**src/rtl/ppm_pkg.sv**
```systemverilog
// Shared definitions for the PPM transmit path: encoder order codes,
// frame-scheduler state encoding, default timing parameters, and a
// state-to-order mapping function.
package ppm_pkg;

  typedef enum logic [1:0] {
    ORD_IDLE = 2'b00,
    ORD_SOF  = 2'b01,
    ORD_DATA = 2'b10,
    ORD_EOF  = 2'b11
  } order_e;

  typedef enum logic [2:0] {
    ST_IDLE,
    ST_SOF,
    ST_DATA,
    ST_EOF,
    ST_GAP
  } sched_state_e;

  localparam int unsigned SLOT_CYCLES_DEF  = 128;
  localparam int unsigned EOF_CYCLES_DEF   = 64;
  localparam int unsigned GAP_CYCLES_DEF   = 32;
  localparam int unsigned FIFO_DEPTH_DEF   = 16;
  localparam int unsigned IDLE_TIMEOUT_DEF = 1024;

  // GAP shares the IDLE order code; the encoder sees no difference.
  function automatic order_e state_order(input sched_state_e s);
    case (s)
      ST_SOF:  return ORD_SOF;
      ST_DATA: return ORD_DATA;
      ST_EOF:  return ORD_EOF;
      default: return ORD_IDLE;
    endcase
  endfunction

endpackage

```
**src/rtl/ppm_byte_fifo.sv**
```systemverilog
// Synchronous byte FIFO with a show-ahead head output.
// Ports:
//   clk, rst       clock, synchronous active-low reset (empties the FIFO)
//   push_i, din_i  write request and data (ignored when full)
//   pop_i          read request (ignored when empty); head_o advances next edge
//   head_o         current oldest entry, valid whenever empty_o is low
//   count_o        number of entries held, 0..DEPTH
//   full_o         count_o == DEPTH
//   empty_o        count_o == 0
module ppm_byte_fifo #(
  parameter int unsigned DEPTH = 16,
  parameter int unsigned WIDTH = 8
) (
  input  logic                       clk,
  input  logic                       rst,
  input  logic                       push_i,
  input  logic [WIDTH-1:0]           din_i,
  input  logic                       pop_i,
  output logic [WIDTH-1:0]           head_o,
  output logic [$clog2(DEPTH+1)-1:0] count_o,
  output logic                       full_o,
  output logic                       empty_o
);

  localparam int unsigned PW = $clog2(DEPTH);
  localparam int unsigned CW = $clog2(DEPTH+1);

  logic [WIDTH-1:0] mem_q [DEPTH];
  logic [PW-1:0]    wr_ptr_q, rd_ptr_q;
  logic [CW-1:0]    count_q;
  logic             do_push, do_pop;

  assign full_o  = (count_q == CW'(DEPTH));
  assign empty_o = (count_q == '0);
  assign do_push = push_i && !full_o;
  assign do_pop  = pop_i && !empty_o;
  assign head_o  = mem_q[rd_ptr_q];
  assign count_o = count_q;

  always_ff @(posedge clk) begin
    if (do_push) mem_q[wr_ptr_q] <= din_i;
  end

  always_ff @(posedge clk) begin
    if (!rst) begin
      wr_ptr_q <= '0;
      rd_ptr_q <= '0;
      count_q  <= '0;
    end else begin
      if (do_push) wr_ptr_q <= wr_ptr_q + 1'b1;
      if (do_pop)  rd_ptr_q <= rd_ptr_q + 1'b1;
      if (do_push && !do_pop)      count_q <= count_q + 1'b1;
      else if (do_pop && !do_push) count_q <= count_q - 1'b1;
    end
  end

endmodule

```
**src/rtl/ppm_frame_scheduler.sv**
```systemverilog
// Frame-level controller for the PPM transmit path. Buffers incoming bytes
// and sequences frames as SOF slot, 4 DATA symbols per byte, EOF slot, GAP.
// Ports:
//   clk, rst            clock, synchronous active-low reset
//   byte_in/byte_valid  byte from deserialiser; accepted when byte_ready
//   byte_ready          FIFO not full
//   flush               1-cycle request to send pending bytes now
//   order               00 IDLE, 01 SOF, 10 DATA, 11 EOF
//   slot_cnt            clock index within current slot
//   sym_idx             2-bit symbol index within cur_byte
//   cur_byte            byte being encoded
//   fifo_count          bytes held, 0..16
//   busy                high from SOF start through last GAP cycle
//   frame_done          pulse on last EOF cycle
module ppm_frame_scheduler
  import ppm_pkg::*;
#(
  parameter int unsigned SLOT_CYCLES  = SLOT_CYCLES_DEF,
  parameter int unsigned EOF_CYCLES   = EOF_CYCLES_DEF,
  parameter int unsigned GAP_CYCLES   = GAP_CYCLES_DEF,
  parameter int unsigned IDLE_TIMEOUT = IDLE_TIMEOUT_DEF
) (
  input  logic       clk,
  input  logic       rst,
  input  logic [7:0] byte_in,
  input  logic       byte_valid,
  output logic       byte_ready,
  input  logic       flush,
  output logic [1:0] order,
  output logic [9:0] slot_cnt,
  output logic [1:0] sym_idx,
  output logic [7:0] cur_byte,
  output logic [4:0] fifo_count,
  output logic       busy,
  output logic       frame_done
);

  localparam int unsigned FIFO_DEPTH = FIFO_DEPTH_DEF;
  localparam int unsigned TW         = $clog2(IDLE_TIMEOUT);
  localparam logic [9:0]    SLOT_LAST = 10'(SLOT_CYCLES - 1);
  localparam logic [9:0]    EOF_LAST  = 10'(EOF_CYCLES - 1);
  localparam logic [9:0]    GAP_LAST  = 10'(GAP_CYCLES - 1);
  localparam logic [TW-1:0] TMR_LAST  = TW'(IDLE_TIMEOUT - 1);

  sched_state_e  state_q, state_d;
  logic [9:0]    slot_q, slot_d;
  logic [1:0]    sym_q, sym_d;
  logic [7:0]    cur_q, cur_d;
  logic [4:0]    len_q, len_d;
  logic [4:0]    sent_q, sent_d;
  logic [TW-1:0] tmr_q, tmr_d;

  logic       push, pop, trigger;
  logic       fifo_full, fifo_empty;
  logic [7:0] fifo_head;

  ppm_byte_fifo #(.DEPTH(FIFO_DEPTH), .WIDTH(8)) u_fifo (
    .clk     (clk),
    .rst     (rst),
    .push_i  (push),
    .din_i   (byte_in),
    .pop_i   (pop),
    .head_o  (fifo_head),
    .count_o (fifo_count),
    .full_o  (fifo_full),
    .empty_o (fifo_empty)
  );

  assign byte_ready = !fifo_full;
  assign push       = byte_valid && !fifo_full;
  assign order      = state_order(state_q);
  assign slot_cnt   = slot_q;
  assign sym_idx    = sym_q;
  assign cur_byte   = cur_q;
  assign busy       = (state_q != ST_IDLE);
  assign frame_done = (state_q == ST_EOF) && (slot_q == EOF_LAST);

  assign trigger = (state_q == ST_IDLE) && !fifo_empty &&
                   ((fifo_count == 5'(FIFO_DEPTH)) || flush || (tmr_q == TMR_LAST));

  always_comb begin
    if (push || trigger || state_q != ST_IDLE) tmr_d = '0;
    else if (!fifo_empty && tmr_q != TMR_LAST) tmr_d = tmr_q + 1'b1;
    else                                        tmr_d = tmr_q;
  end

  always_comb begin
    state_d = state_q;
    slot_d  = slot_q;
    sym_d   = sym_q;
    cur_d   = cur_q;
    len_d   = len_q;
    sent_d  = sent_q;
    pop     = 1'b0;
    case (state_q)
      ST_IDLE: begin
        slot_d = '0;
        if (trigger) begin
          state_d = ST_SOF;
          len_d   = fifo_count;
          sent_d  = '0;
        end
      end
      ST_SOF: begin
        if (slot_q == SLOT_LAST) begin
          state_d = ST_DATA;
          slot_d  = '0;
          sym_d   = '0;
          pop     = 1'b1;
          cur_d   = fifo_head;
          sent_d  = 5'd1;
        end else begin
          slot_d = slot_q + 1'b1;
        end
      end
      ST_DATA: begin
        if (slot_q == SLOT_LAST) begin
          slot_d = '0;
          if (sym_q != 2'd3) begin
            sym_d = sym_q + 1'b1;
          end else if (sent_q < len_q) begin
            sym_d  = '0;
            pop    = 1'b1;
            cur_d  = fifo_head;
            sent_d = sent_q + 1'b1;
          end else begin
            state_d = ST_EOF;
            sym_d   = '0;
          end
        end else begin
          slot_d = slot_q + 1'b1;
        end
      end
      ST_EOF: begin
        if (slot_q == EOF_LAST) begin
          state_d = ST_GAP;
          slot_d  = '0;
        end else begin
          slot_d = slot_q + 1'b1;
        end
      end
      ST_GAP: begin
        if (slot_q == GAP_LAST) begin
          state_d = ST_IDLE;
          slot_d  = '0;
        end else begin
          slot_d = slot_q + 1'b1;
        end
      end
      default: state_d = ST_IDLE;
    endcase
  end

  always_ff @(posedge clk) begin
    if (!rst) begin
      state_q <= ST_IDLE;
      slot_q  <= '0;
      sym_q   <= '0;
      cur_q   <= '0;
      len_q   <= '0;
      sent_q  <= '0;
      tmr_q   <= '0;
    end else begin
      state_q <= state_d;
      slot_q  <= slot_d;
      sym_q   <= sym_d;
      cur_q   <= cur_d;
      len_q   <= len_d;
      sent_q  <= sent_d;
      tmr_q   <= tmr_d;
    end
  end

endmodule

```
**config.mk**
```make
export PLATFORM = asap7
export DESIGN_NAME = ppm_frame_scheduler
export DESIGN_NICKNAME = d
export VERILOG_FILES = /design/src/rtl/ppm_pkg.sv /design/src/rtl/ppm_byte_fifo.sv /design/src/rtl/ppm_frame_scheduler.sv
export SDC_FILE = /design/constraint.sdc
export NUM_CORES = 1
export LEC_CHECK = 0
export ABC_AREA = 1
export BUFFER_PORTS_ARGS = -buffer_cell BUFx4_ASAP7_75t_R
export CAP_MARGIN = 30
export CORE_ASPECT_RATIO = 2
export CORE_MARGIN = 1.2
export CORE_UTILIZATION = 35
export CORNER = TC
export DETAILED_ROUTE_END_ITERATION = 6
export PLACE_DENSITY = 0.65
export SYNTH_ARGS = -nofsm -noshare
export SYNTH_HDL_FRONTEND = slang
export SYNTH_SLANG_ARGS = --single-unit
```
**constraint.sdc**
```tcl
# times in ps, capacitances in fF
create_clock -name clk -period 400 [get_ports clk]
set_input_delay 80 -clock clk [delete_from_list [all_inputs] [get_ports clk]]
set_output_delay 80 -clock clk [all_outputs]
set_load 0.5 [all_outputs]
```
==> results.yml, run 1 <==
drt:
  firstDrtPassIters: 3
  wl_per_cell_um: 2.171
  ant_nets: 0
  drt-initial-drc-count: 118
  vias: 8900
  wirelength_mm: 2.835
  vias_per_cell: 6.815
  drc: 0
power_and_ir_drop:
  power_density_nw_per_um2: 11360
  p_comb_share_pct: 22.5
  pwr-share-clk_pct: 36.9
  netSwitchingPower_uw: 503.4
  leakagePower_uw: 0.1487
  p_sw_share_pct: 28.91
  p_int_uw: 1238
  p_seq_share_pct: 40.5
  vdd_ir_drop_max_uv: 4433
timing:
  fin_crit_ps: 384.9
  worst_pin_slew_ps: 168.2
  finalCritPeriodShare_pct: 96.22
  slew_viol_final: 0
  skew_ps: 10.35
  fin_tns_setup_ps: 0
  setup_viol_count_final: 0
  clock.fmax_mhz: 2598
  slew_headroom_pct: 47.43
  finalHoldViolCount: 0
floorplanning:
  io_pins: 42
  start_util_pct: 35.60
  die-area_um2: 494.9
  dieWidth_um: 16.34
  dieHeight_um: 30.28
  rows: 102
  coreArea_um2: 382.2
synth:
  netlist_instances: 1055
  synth.distinct_cells: 33
  ys_seq_area_share_pct: 40.29
  synth_comb_area_leader: "compound AO/OA/AOI/OAI gates"
  yosysWarnings: 1
  synth_simple_gate_area_share_pct: 23.81
  synth_area_um2: 136.1
  synth_area_per_cell_um2: 0.1290
  synthXorXnorAreaFrac_pct: 1.179
  synth_compound_area_share_pct: 28.37
  synth-seq-cells: 188
  synth_fa_ha_area_share_pct: 0.3000
  synth_nets: 1069
global_routing:
  grt_pass1_vias: 8375
  grt_max_degree: 45
  overflow: 0
  grt_pass1_wl_mm: 4.403
  grtUsageTotal_pct: 7.058
final_layout:
  mostFrequentLayoutCell: "DFFHQNx1"
  instances_no_fill: 1306
  nNetsFinal: 1104
  synthToLayoutAreaGrowth_pct: 12.63
  mostFrequentLayoutCells: "DFFHQNx1 (187), NAND2x1 (160), AO21x1 (151), OA21x2 (138), INVx1 (69)"
  drive_gt1_share_pct: 28.40
  diodes: 0
place:
  gp_congestion: 0.5374
  dp_hpwl_mm: 1.995
  post-place-cells: 1270
  port-buffer-count: 41
cts:
  clock_latency_ps: 83
  cts_tree: "done"
  htree_levels: 4
  numCtsBuffers: 17
  root_buffer: "BUFx8"
  cts_buffer_depth: 2
  clock_sinks: 188
  path_clk_slew_ps: 16
  hold_buffers: 0
min_path:
  hold_class: "input pin to register"
run_status:
  status: "completed"
critical_path:
  slowest_stage: "DFFHQNx1"
  crit_type: "register to register"
  arrival_ps: 450
  worstPathCellList: "NOR2x2 -> NAND3x2 -> NOR2x2 -> NAND3x2 -> INVx3 -> AOI21x1 -> FAx1 -> BUFx3 -> OR3x1 -> NOR3x1 -> OAI21x1 -> AND2x2 -> NOR2x1"
  startpoint_type: "register"
  worstSetupEndpointType: "register"
  slowest_delay_ps: 68
  worstPathMaxFanout: 5
  required_ps: 465
run:
  cap_violations: 0
state kept, by name (all words and copies together) (netlist names), named ones only:
signal and count:
cur_byte 8, len_q 5, sent_q 5, slot_cnt 10
state_q 3, sym_idx 2, tmr_q 10, u_fifo.count_o 5
u_fifo.mem_q 128, u_fifo.rd_ptr_q 4, u_fifo.wr_ptr_q 4
metrics by stage:
| stage | utilization [%] | cell area [um^2] | setup WS, ps | hold WS (ps) | total power [uW] |
|---|---|---|---|---|---|
| finish | 40.10 | 153.3 | 15.14 | 42.88 | 1741 |
| global route | 40.10 | 153.3 | -0.3973 | 40.75 | 1785 |
| CTS | 39.97 | 152.8 | 5.028 | 38.66 | 1745 |
| detailed placement | 37.72 | 144.2 | 6.633 | 53.88 | 1112 |
| global placement | 37.66 | 143.9 | 12.86 | 53.88 | 1100 |
| floorplan | - | 136.1 | 7.518 | 51.44 | 1048 |
kinds of logic (layout without fill, tap and decap cells):
kind of cell             after synthesis  count (layout)
XOR/XNOR                              10              10
flip-flops                           188             188
AND/OR/NAND/NOR                      340             340
adder cells (fa/ha/maj)                2               2
buffers and inverters                134             181
AO/OA/AOI/OAI                        381             381
path summary, 6_finish.rpt:
check        depth (start not counted)                 end        start  slack, ps
max                                 13   u_fifo.count_o[4]  slot_cnt[0]         15
min                                  2  u_fifo.mem_q[7][7]   byte_in[7]         43
max reg2reg                         13   u_fifo.count_o[4]  slot_cnt[0]         15
min reg2reg                          1            tmr_q[9]     tmr_q[9]         54
critical path: cells and delay by family (launching register included):
family	cells	cell delay (ps)
simple gates	8	189
fa+ha+maj	1	32
flops	1	68
buf+inv	2	43
compound gates	2	34
what timing repair did:
action,in CTS,in global routing
gates resized for setup,0,1
endpoints found under the setup margin,0,1
setup buffers,0,5
Yosys cell counts:
cell type	n	share of area [%]
AND2x2	30	1.9
AND2x4	1	0.11
AND3x1	32	2.1
AND3x4	2	0.30
AND4x1	3	0.23
AND4x2	1	0.086
AO21x1	151	9.7
AOI211x1	5	0.64
AOI21x1	45	3.9
AOI22x1	1	0.11
BUFx2	49	2.6
BUFx3	3	0.19
BUFx6f	7	0.75
DFFHQNx1	188	40
FAx1	2	0.30
INVx1	70	2.3
INVx2	3	0.13
INVx3	2	0.11
NAND2x1	160	10
NAND2x2	5	0.54
NAND3x1	9	1.1
NAND3x2	2	0.43
NOR2x1	61	3.9
NOR2x2	8	0.86
NOR3x1	6	0.71
OA211x2	2	0.17
OA21x2	138	10
OAI21x1	30	2.6
OAI22x1	9	0.96
OR3x1	18	1.2
OR4x1	2	0.15
XNOR2x2	3	0.35
XOR2x2	7	0.83
power groups by stage:
stage               clock network (uW)  registers (uW)  logic, uW
floorplan                            0             721        327
global placement                     0             722        378
detailed placement                   0             723        389
CTS                                648             706        391
global route                       666             709        410
finish                             643             706        392
layer usage:
layer | wire length [um] | part of all wire [%] | global-route usage [%] | vias up
M7 | 0 | 0 | 0 | -
M6 | 0 | 0 | 0 | 0
M5 | 42 | 1.5 | 1.549 | 0
M4 | 131 | 4.6 | 1.555 | 36
M3 | 1636 | 58 | 16.77 | 268
M2 | 1024 | 36 | 13.79 | 5012
M1 | - | - | - | 3584
cell type report:
type | count | area (um^2)
sequential | 188 | 54.84
timing repair buffer | 75 | 7.392
inverter | 75 | 3.397
tap | 204 | 5.949
clock buffer | 23 | 7.057
fill | 1807 | 228.9
multi-input combinational | 733 | 73.08
clock inverter | 8 | 1.560
Note: power is estimated with default switching activity, not from simulation.
==> run 2: changes to the inputs <==
CELL_PAD_IN_SITES_DETAIL_PLACEMENT = 1   (was unset)
CELL_PAD_IN_SITES_GLOBAL_PLACEMENT = 2   (was unset)
PLACE_DENSITY = 0.85   (was 0.65)
SLEW_MARGIN = 15   (was unset)
==> run 2 against run 1 <==
  * Fmax down 0.68%
  * Sequential power about the same
  * Register-to-register slack worse by 3 ps
  * Count of clock-buffer cells in the layout down 4
  * Clock power down 4.5%
  * Largest cell class unchanged
  * Die area unchanged
  * Global-route usage up 0.40 points
  * Sequential share of layout area down 0.18 points
==> results.yml, run 2 (synthesis results as in run 1) <==
run_status:
  status: "completed"
floorplanning:
  rows: 102
  start_util_pct: 35.60
  io_pins: 42
  die-area_um2: 494.9
  dieHeight_um: 30.28
  dieWidth_um: 16.34
  coreArea_um2: 382.2
cts:
  cts_tree: "done"
  root_buffer: "BUFx8"
  path_clk_slew_ps: 15
  clock_latency_ps: 83
  numCtsBuffers: 17
  hold_buffers: 0
  clock_sinks: 188
  cts_buffer_depth: 2
  htree_levels: 4
final_layout:
  synthToLayoutAreaGrowth_pct: 13.20
  largest-register: "u_fifo.mem_q"
  drive_gt1_share_pct: 28.88
  utilization_pct: 40.30
  design_area_um2: 154.0
  mostFrequentLayoutCell: "DFFHQNx1"
  largest_reg_flops: 128
  instances_no_fill: 1312
  diodes: 0
  nNetsFinal: 1109
  mostFrequentLayoutCells: "DFFHQNx1 (187), NAND2x1 (160), AO21x1 (151), OA21x2 (138), INVx1 (68)"
  fillers: 2251
power_and_ir_drop:
  leakagePower_uw: 0.1489
  p_int_uw: 1188
  pwr-share-clk_pct: 35.8
  p_seq_share_pct: 41.1
  p_sw_share_pct: 30.74
  power_density_nw_per_um2: 11130
  vdd_ir_drop_max_uv: 4424
  netSwitchingPower_uw: 527.0
  p_comb_share_pct: 23.1
drt:
  wl_per_cell_um: 2.281
  routed-wl-m3_mm: 1.751
  drt-initial-drc-count: 148
  firstDrtPassIters: 4
  wirelength_mm: 2.993
  ant_nets: 0
  vias: 8919
  drc: 0
  wl_m2_mm: 1.067
  vias_per_cell: 6.798
  m4RoutedLength_um: 129
global_routing:
  grt_max_degree: 65
  grt_pass1_vias: 8814
  grt_pass1_wl_mm: 4.667
  grtUsageTotal_pct: 7.454
  overflow: 0
place:
  port-buffer-count: 41
  dp_hpwl_mm: 2.106
  dp_slack_ps: 5.259
  gp_congestion: 0.5560
  post-place-cells: 1271
  dpl-instance-area_um2: 144.2
timing:
  clock.fmax_mhz: 2581
  finalCritPeriodShare_pct: 96.87
  slew_headroom_pct: 39.84
  setup_viol_count_final: 0
  skew_ps: 9.105
  slew_viol_final: 0
  fin_crit_ps: 387.5
  worst_pin_slew_ps: 192.5
  post-route-worst-setup-slack_ps: 12.50
  finalHoldViolCount: 0
critical_path:
  startpoint: "u_fifo.count_o[2]"
  crit_type: "register to register"
  startpoint_type: "register"
  required_ps: 469
  r2r_start: "u_fifo.count_o[2]"
  reg2reg_depth: 11
  reg2reg_slack_ps: 13
  r2r-end: "u_fifo.count_o[3]"
  worstSetupEndpointType: "register"
  arrival_ps: 456
  worstPathMaxFanout: 9
run:
  cap_violations: 0
min_path:
  hold_class: "input pin to register"
  hold_depth: 2
  min_to: "u_fifo.mem_q[3][0]"
  worstHoldStart: "byte_in[0]"
run 2: power groups by stage:
| stage | registers, uW | logic [uW] | clock network [uW] |
|---|---|---|---|
| after CTS | 705 | 395 | 621 |
| final | 704 | 396 | 614 |
| after floorplan | 721 | 327 | 0 |
| after global placement | 721 | 383 | 0 |
| after global routing | 707 | 416 | 639 |
| after detailed placement | 722 | 393 | 0 |
run 2: critical path, stage by stage (launching register included):
cell	delay (ps)
DFFHQNx1	63
AND4x2	51
NAND2x2	19
AND2x4	32
INVx1	28
AOI21x1	23
FAx1	43
FAx1	32
XNOR2x2	37
AND2x2	21
OAI21x1	13
NOR2x2	13
run 2: cell type report:
cell class | instances | area (um^2) | share of cell area, %
clock inverter | 13 | 2.989 | 1.940
timing repair buffer | 80 | 7.829 | 5.083
clock buffer | 19 | 5.949 | 3.862
inverter | 75 | 3.412 | 2.215
multi-input combinational | 733 | 73.08 | 47.44
tap | 204 | 5.949 | 3.862
sequential | 188 | 54.84 | 35.60
run 2: what timing repair did:
item,CTS,global route
endpoints found under the setup margin,0,1
setup buffers,0,9
hold endpoints to repair,0,0
gates resized for setup,0,2
run 2: per-stage QoR:
stage                     hold WS [ps]  setup TNS (ps)  total power [uW]
after floorplan                  51.44               0              1048
after global placement           53.14               0              1104
after detailed placement         54.02               0              1115
after CTS                        40.64               0              1721
after global routing             39.59         -0.5331              1762
final                            43.49               0              1715
run 2: how the worst max path moves through the flow:
stage,to,slack [ps],cells after the start
global placement,u_fifo.count_o[3],11,12
floorplan,u_fifo.count_o[3],8,11
global route,u_fifo.count_o[3],-0.5,11
detailed placement,u_fifo.count_o[3],5,12
finish,u_fifo.count_o[3],13,11
CTS,u_fifo.count_o[3],3,12
run 2: metal layers:
metal / vias up / part of all wire (%) / track usage, %
M1: 3595 / - / -
M2: 5049 / 36 / 14.33
M3: 241 / 59 / 18.01
M4: 34 / 4.3 / 1.451
M5: 0 / 1.5 / 1.669
M6: 0 / 0 / 0
M7: - / 0 / 0
==> run 3: changes to the inputs <==
BUFFER_PORTS_ARGS = -buffer_cell BUFx2_ASAP7_75t_R   (was -buffer_cell BUFx4_ASAP7_75t_R)
CORE_MARGIN = unset   (was 1.2)
==> run 3 against run 2 <==
  * Fmax fell by 0.58%
  * Global-route usage rose by 0.46 points
  * Total power up 0.21%
  * Critical path depth increased by 2
  * Die area down 3.7%
  * Largest cell class unchanged
  * Setup slack got worse by 2.2 ps
  * Clock power up 2%
  * Highest routed layer unchanged
  * Flip-flop and latch count is the same
  * Via count grew 0.65%
  * Utilization fell by 0.69 points
==> results.yml, run 3 (synthesis results as in run 1) <==
cts:
  hold_buffers: 0
  htree_levels: 4
  numCtsBuffers: 17
  cts_buffer_depth: 2
  cts_tree: "done"
  root_buffer: "BUFx8"
  path_clk_slew_ps: 14
  clock_sinks: 188
  clock_latency_ps: 81
drt:
  vias_per_cell: 6.874
  drt-initial-drc-count: 117
  vias: 8977
  wirelength_mm: 3.039
  ant_nets: 0
  wl_per_cell_um: 2.327
  firstDrtPassIters: 4
  drc: 0
timing:
  setup_viol_count_final: 0
  slew_viol_final: 0
  fin_crit_ps: 389.7
  skew_ps: 6.453
  finalHoldViolCount: 0
  worst_pin_slew_ps: 172.5
  clock.fmax_mhz: 2566
  finalCritPeriodShare_pct: 97.44
  slew_headroom_pct: 46.09
  post-route-worst-setup-slack_ps: 10.26
final_layout:
  nNetsFinal: 1104
  largest_reg_flops: 128
  utilization_pct: 39.62
  synthToLayoutAreaGrowth_pct: 11.27
  largest-register: "u_fifo.mem_q"
  multi_input_area_um2: 73.08
  diodes: 0
  drive_gt1_share_pct: 28.58
  mostFrequentLayoutCells: "DFFHQNx1 (187), NAND2x1 (160), AO21x1 (151), OA21x2 (138), INVx1 (67)"
  mostFrequentLayoutCell: "DFFHQNx1"
  fillers: 2257
  seq_area_um2: 54.84
place:
  dp_hpwl_mm: 2.136
  gp_congestion: 0.5470
  dp_slack_ps: 5.860
  port-buffer-count: 41
global_routing:
  grtUsageTotal_pct: 7.911
  grt_max_degree: 47
  grt_pass1_wl_mm: 4.662
  overflow: 0
  grt_pass1_vias: 8782
critical_path:
  worstSetupEndpointType: "register"
  arrival_ps: 458
  required_ps: 469
  reg2reg_slack_ps: 10
  startpoint_type: "register"
  crit_type: "register to register"
  worstPathMaxFanout: 5
power_and_ir_drop:
  vdd_ir_drop_max_uv: 4193
  power_density_nw_per_um2: 11350
  leakagePower_uw: 0.1449
floorplanning:
  rows: 102
  die-area_um2: 476.4
  start_util_pct: 35.60
  coreArea_um2: 382.2
  io_pins: 42
  dieHeight_um: 29.88
  dieWidth_um: 15.94
run:
  cap_violations: 0
run_status:
  status: "completed"
min_path:
  hold_class: "input pin to register"
==> run 3: what timing repair did <==
item | in CTS | in global routing
setup endpoints to repair | 0 | 1
resized for setup | 0 | 3
setup buffers | 0 | 5
==> run 3: cell type report <==
type | count | area share (%)
clock buffers | 27 | 4.930
clock inverters | 4 | 0.3852
inverters | 75 | 2.263
multi-input cells | 733 | 48.26
flip-flops and latches | 188 | 36.22
well taps | 204 | 3.929
repair buffers | 75 | 4.015
==> run 3: per-stage QoR <==
| step | instances | total power [uW] | setup TNS [ps] | hold slack, ps | instance area (um^2) |
|---|---|---|---|---|---|
| 4_1_cts | 1301 | 1727 | 0 | 45.61 | 150.9 |
| 6_report | 1306 | 1718 | 0 | 48.95 | 151.4 |
| 3_3_place_gp | 1270 | 1101 | 0 | 53.46 | 142.8 |
| 3_5_place_dp | 1270 | 1105 | 0 | 53.75 | 142.8 |
| 2_1_floorplan | 1055 | 1048 | 0 | 51.44 | 136.1 |
| 5_1_grt | 1306 | 1763 | -1.489 | 45.97 | 151.4 |
==> run 3: worst paths after layout <==
path          startpoint                 end  cells after the start
max reg2reg   state_q[0]   u_fifo.count_o[4]                     13
max           state_q[0]   u_fifo.count_o[4]                     13
min           byte_in[3]  u_fifo.mem_q[5][3]                      2
min reg2reg  cur_byte[3]         cur_byte[3]                      1
==> run 3: power by group <==
group / internal (uW) / leakage, uW / switching (uW)
logic: 175 / 0.0918 / 209
registers: 660 / 0.0410 / 45.6
clock network: 399 / 0.0121 / 230
total: 1230 / 0.145 / 485
==> run 3: critical path, cell delays in order, from the launching register on <==
cell      delay [ps]
DFFHQNx1          70
AND2x2            37
NAND2x1           24
NAND2x2           22
NAND3x2           29
INVx3             14
AOI21x1           21
FAx1              32
BUFx3             30
OR3x1             32
NOR3x1            17
OAI21x1           14
AND2x2            23
NOR2x1            11
==> run 3: metal layers <==
metal	wire length, um	global-route usage [%]	vias to the layer above
M1	-	-	3584
M2	1032	14.67	5128
M3	1814	19.46	231
M4	146	1.760	34
M5	45	1.681	0
M6	0	0	0
M7	0	0	-
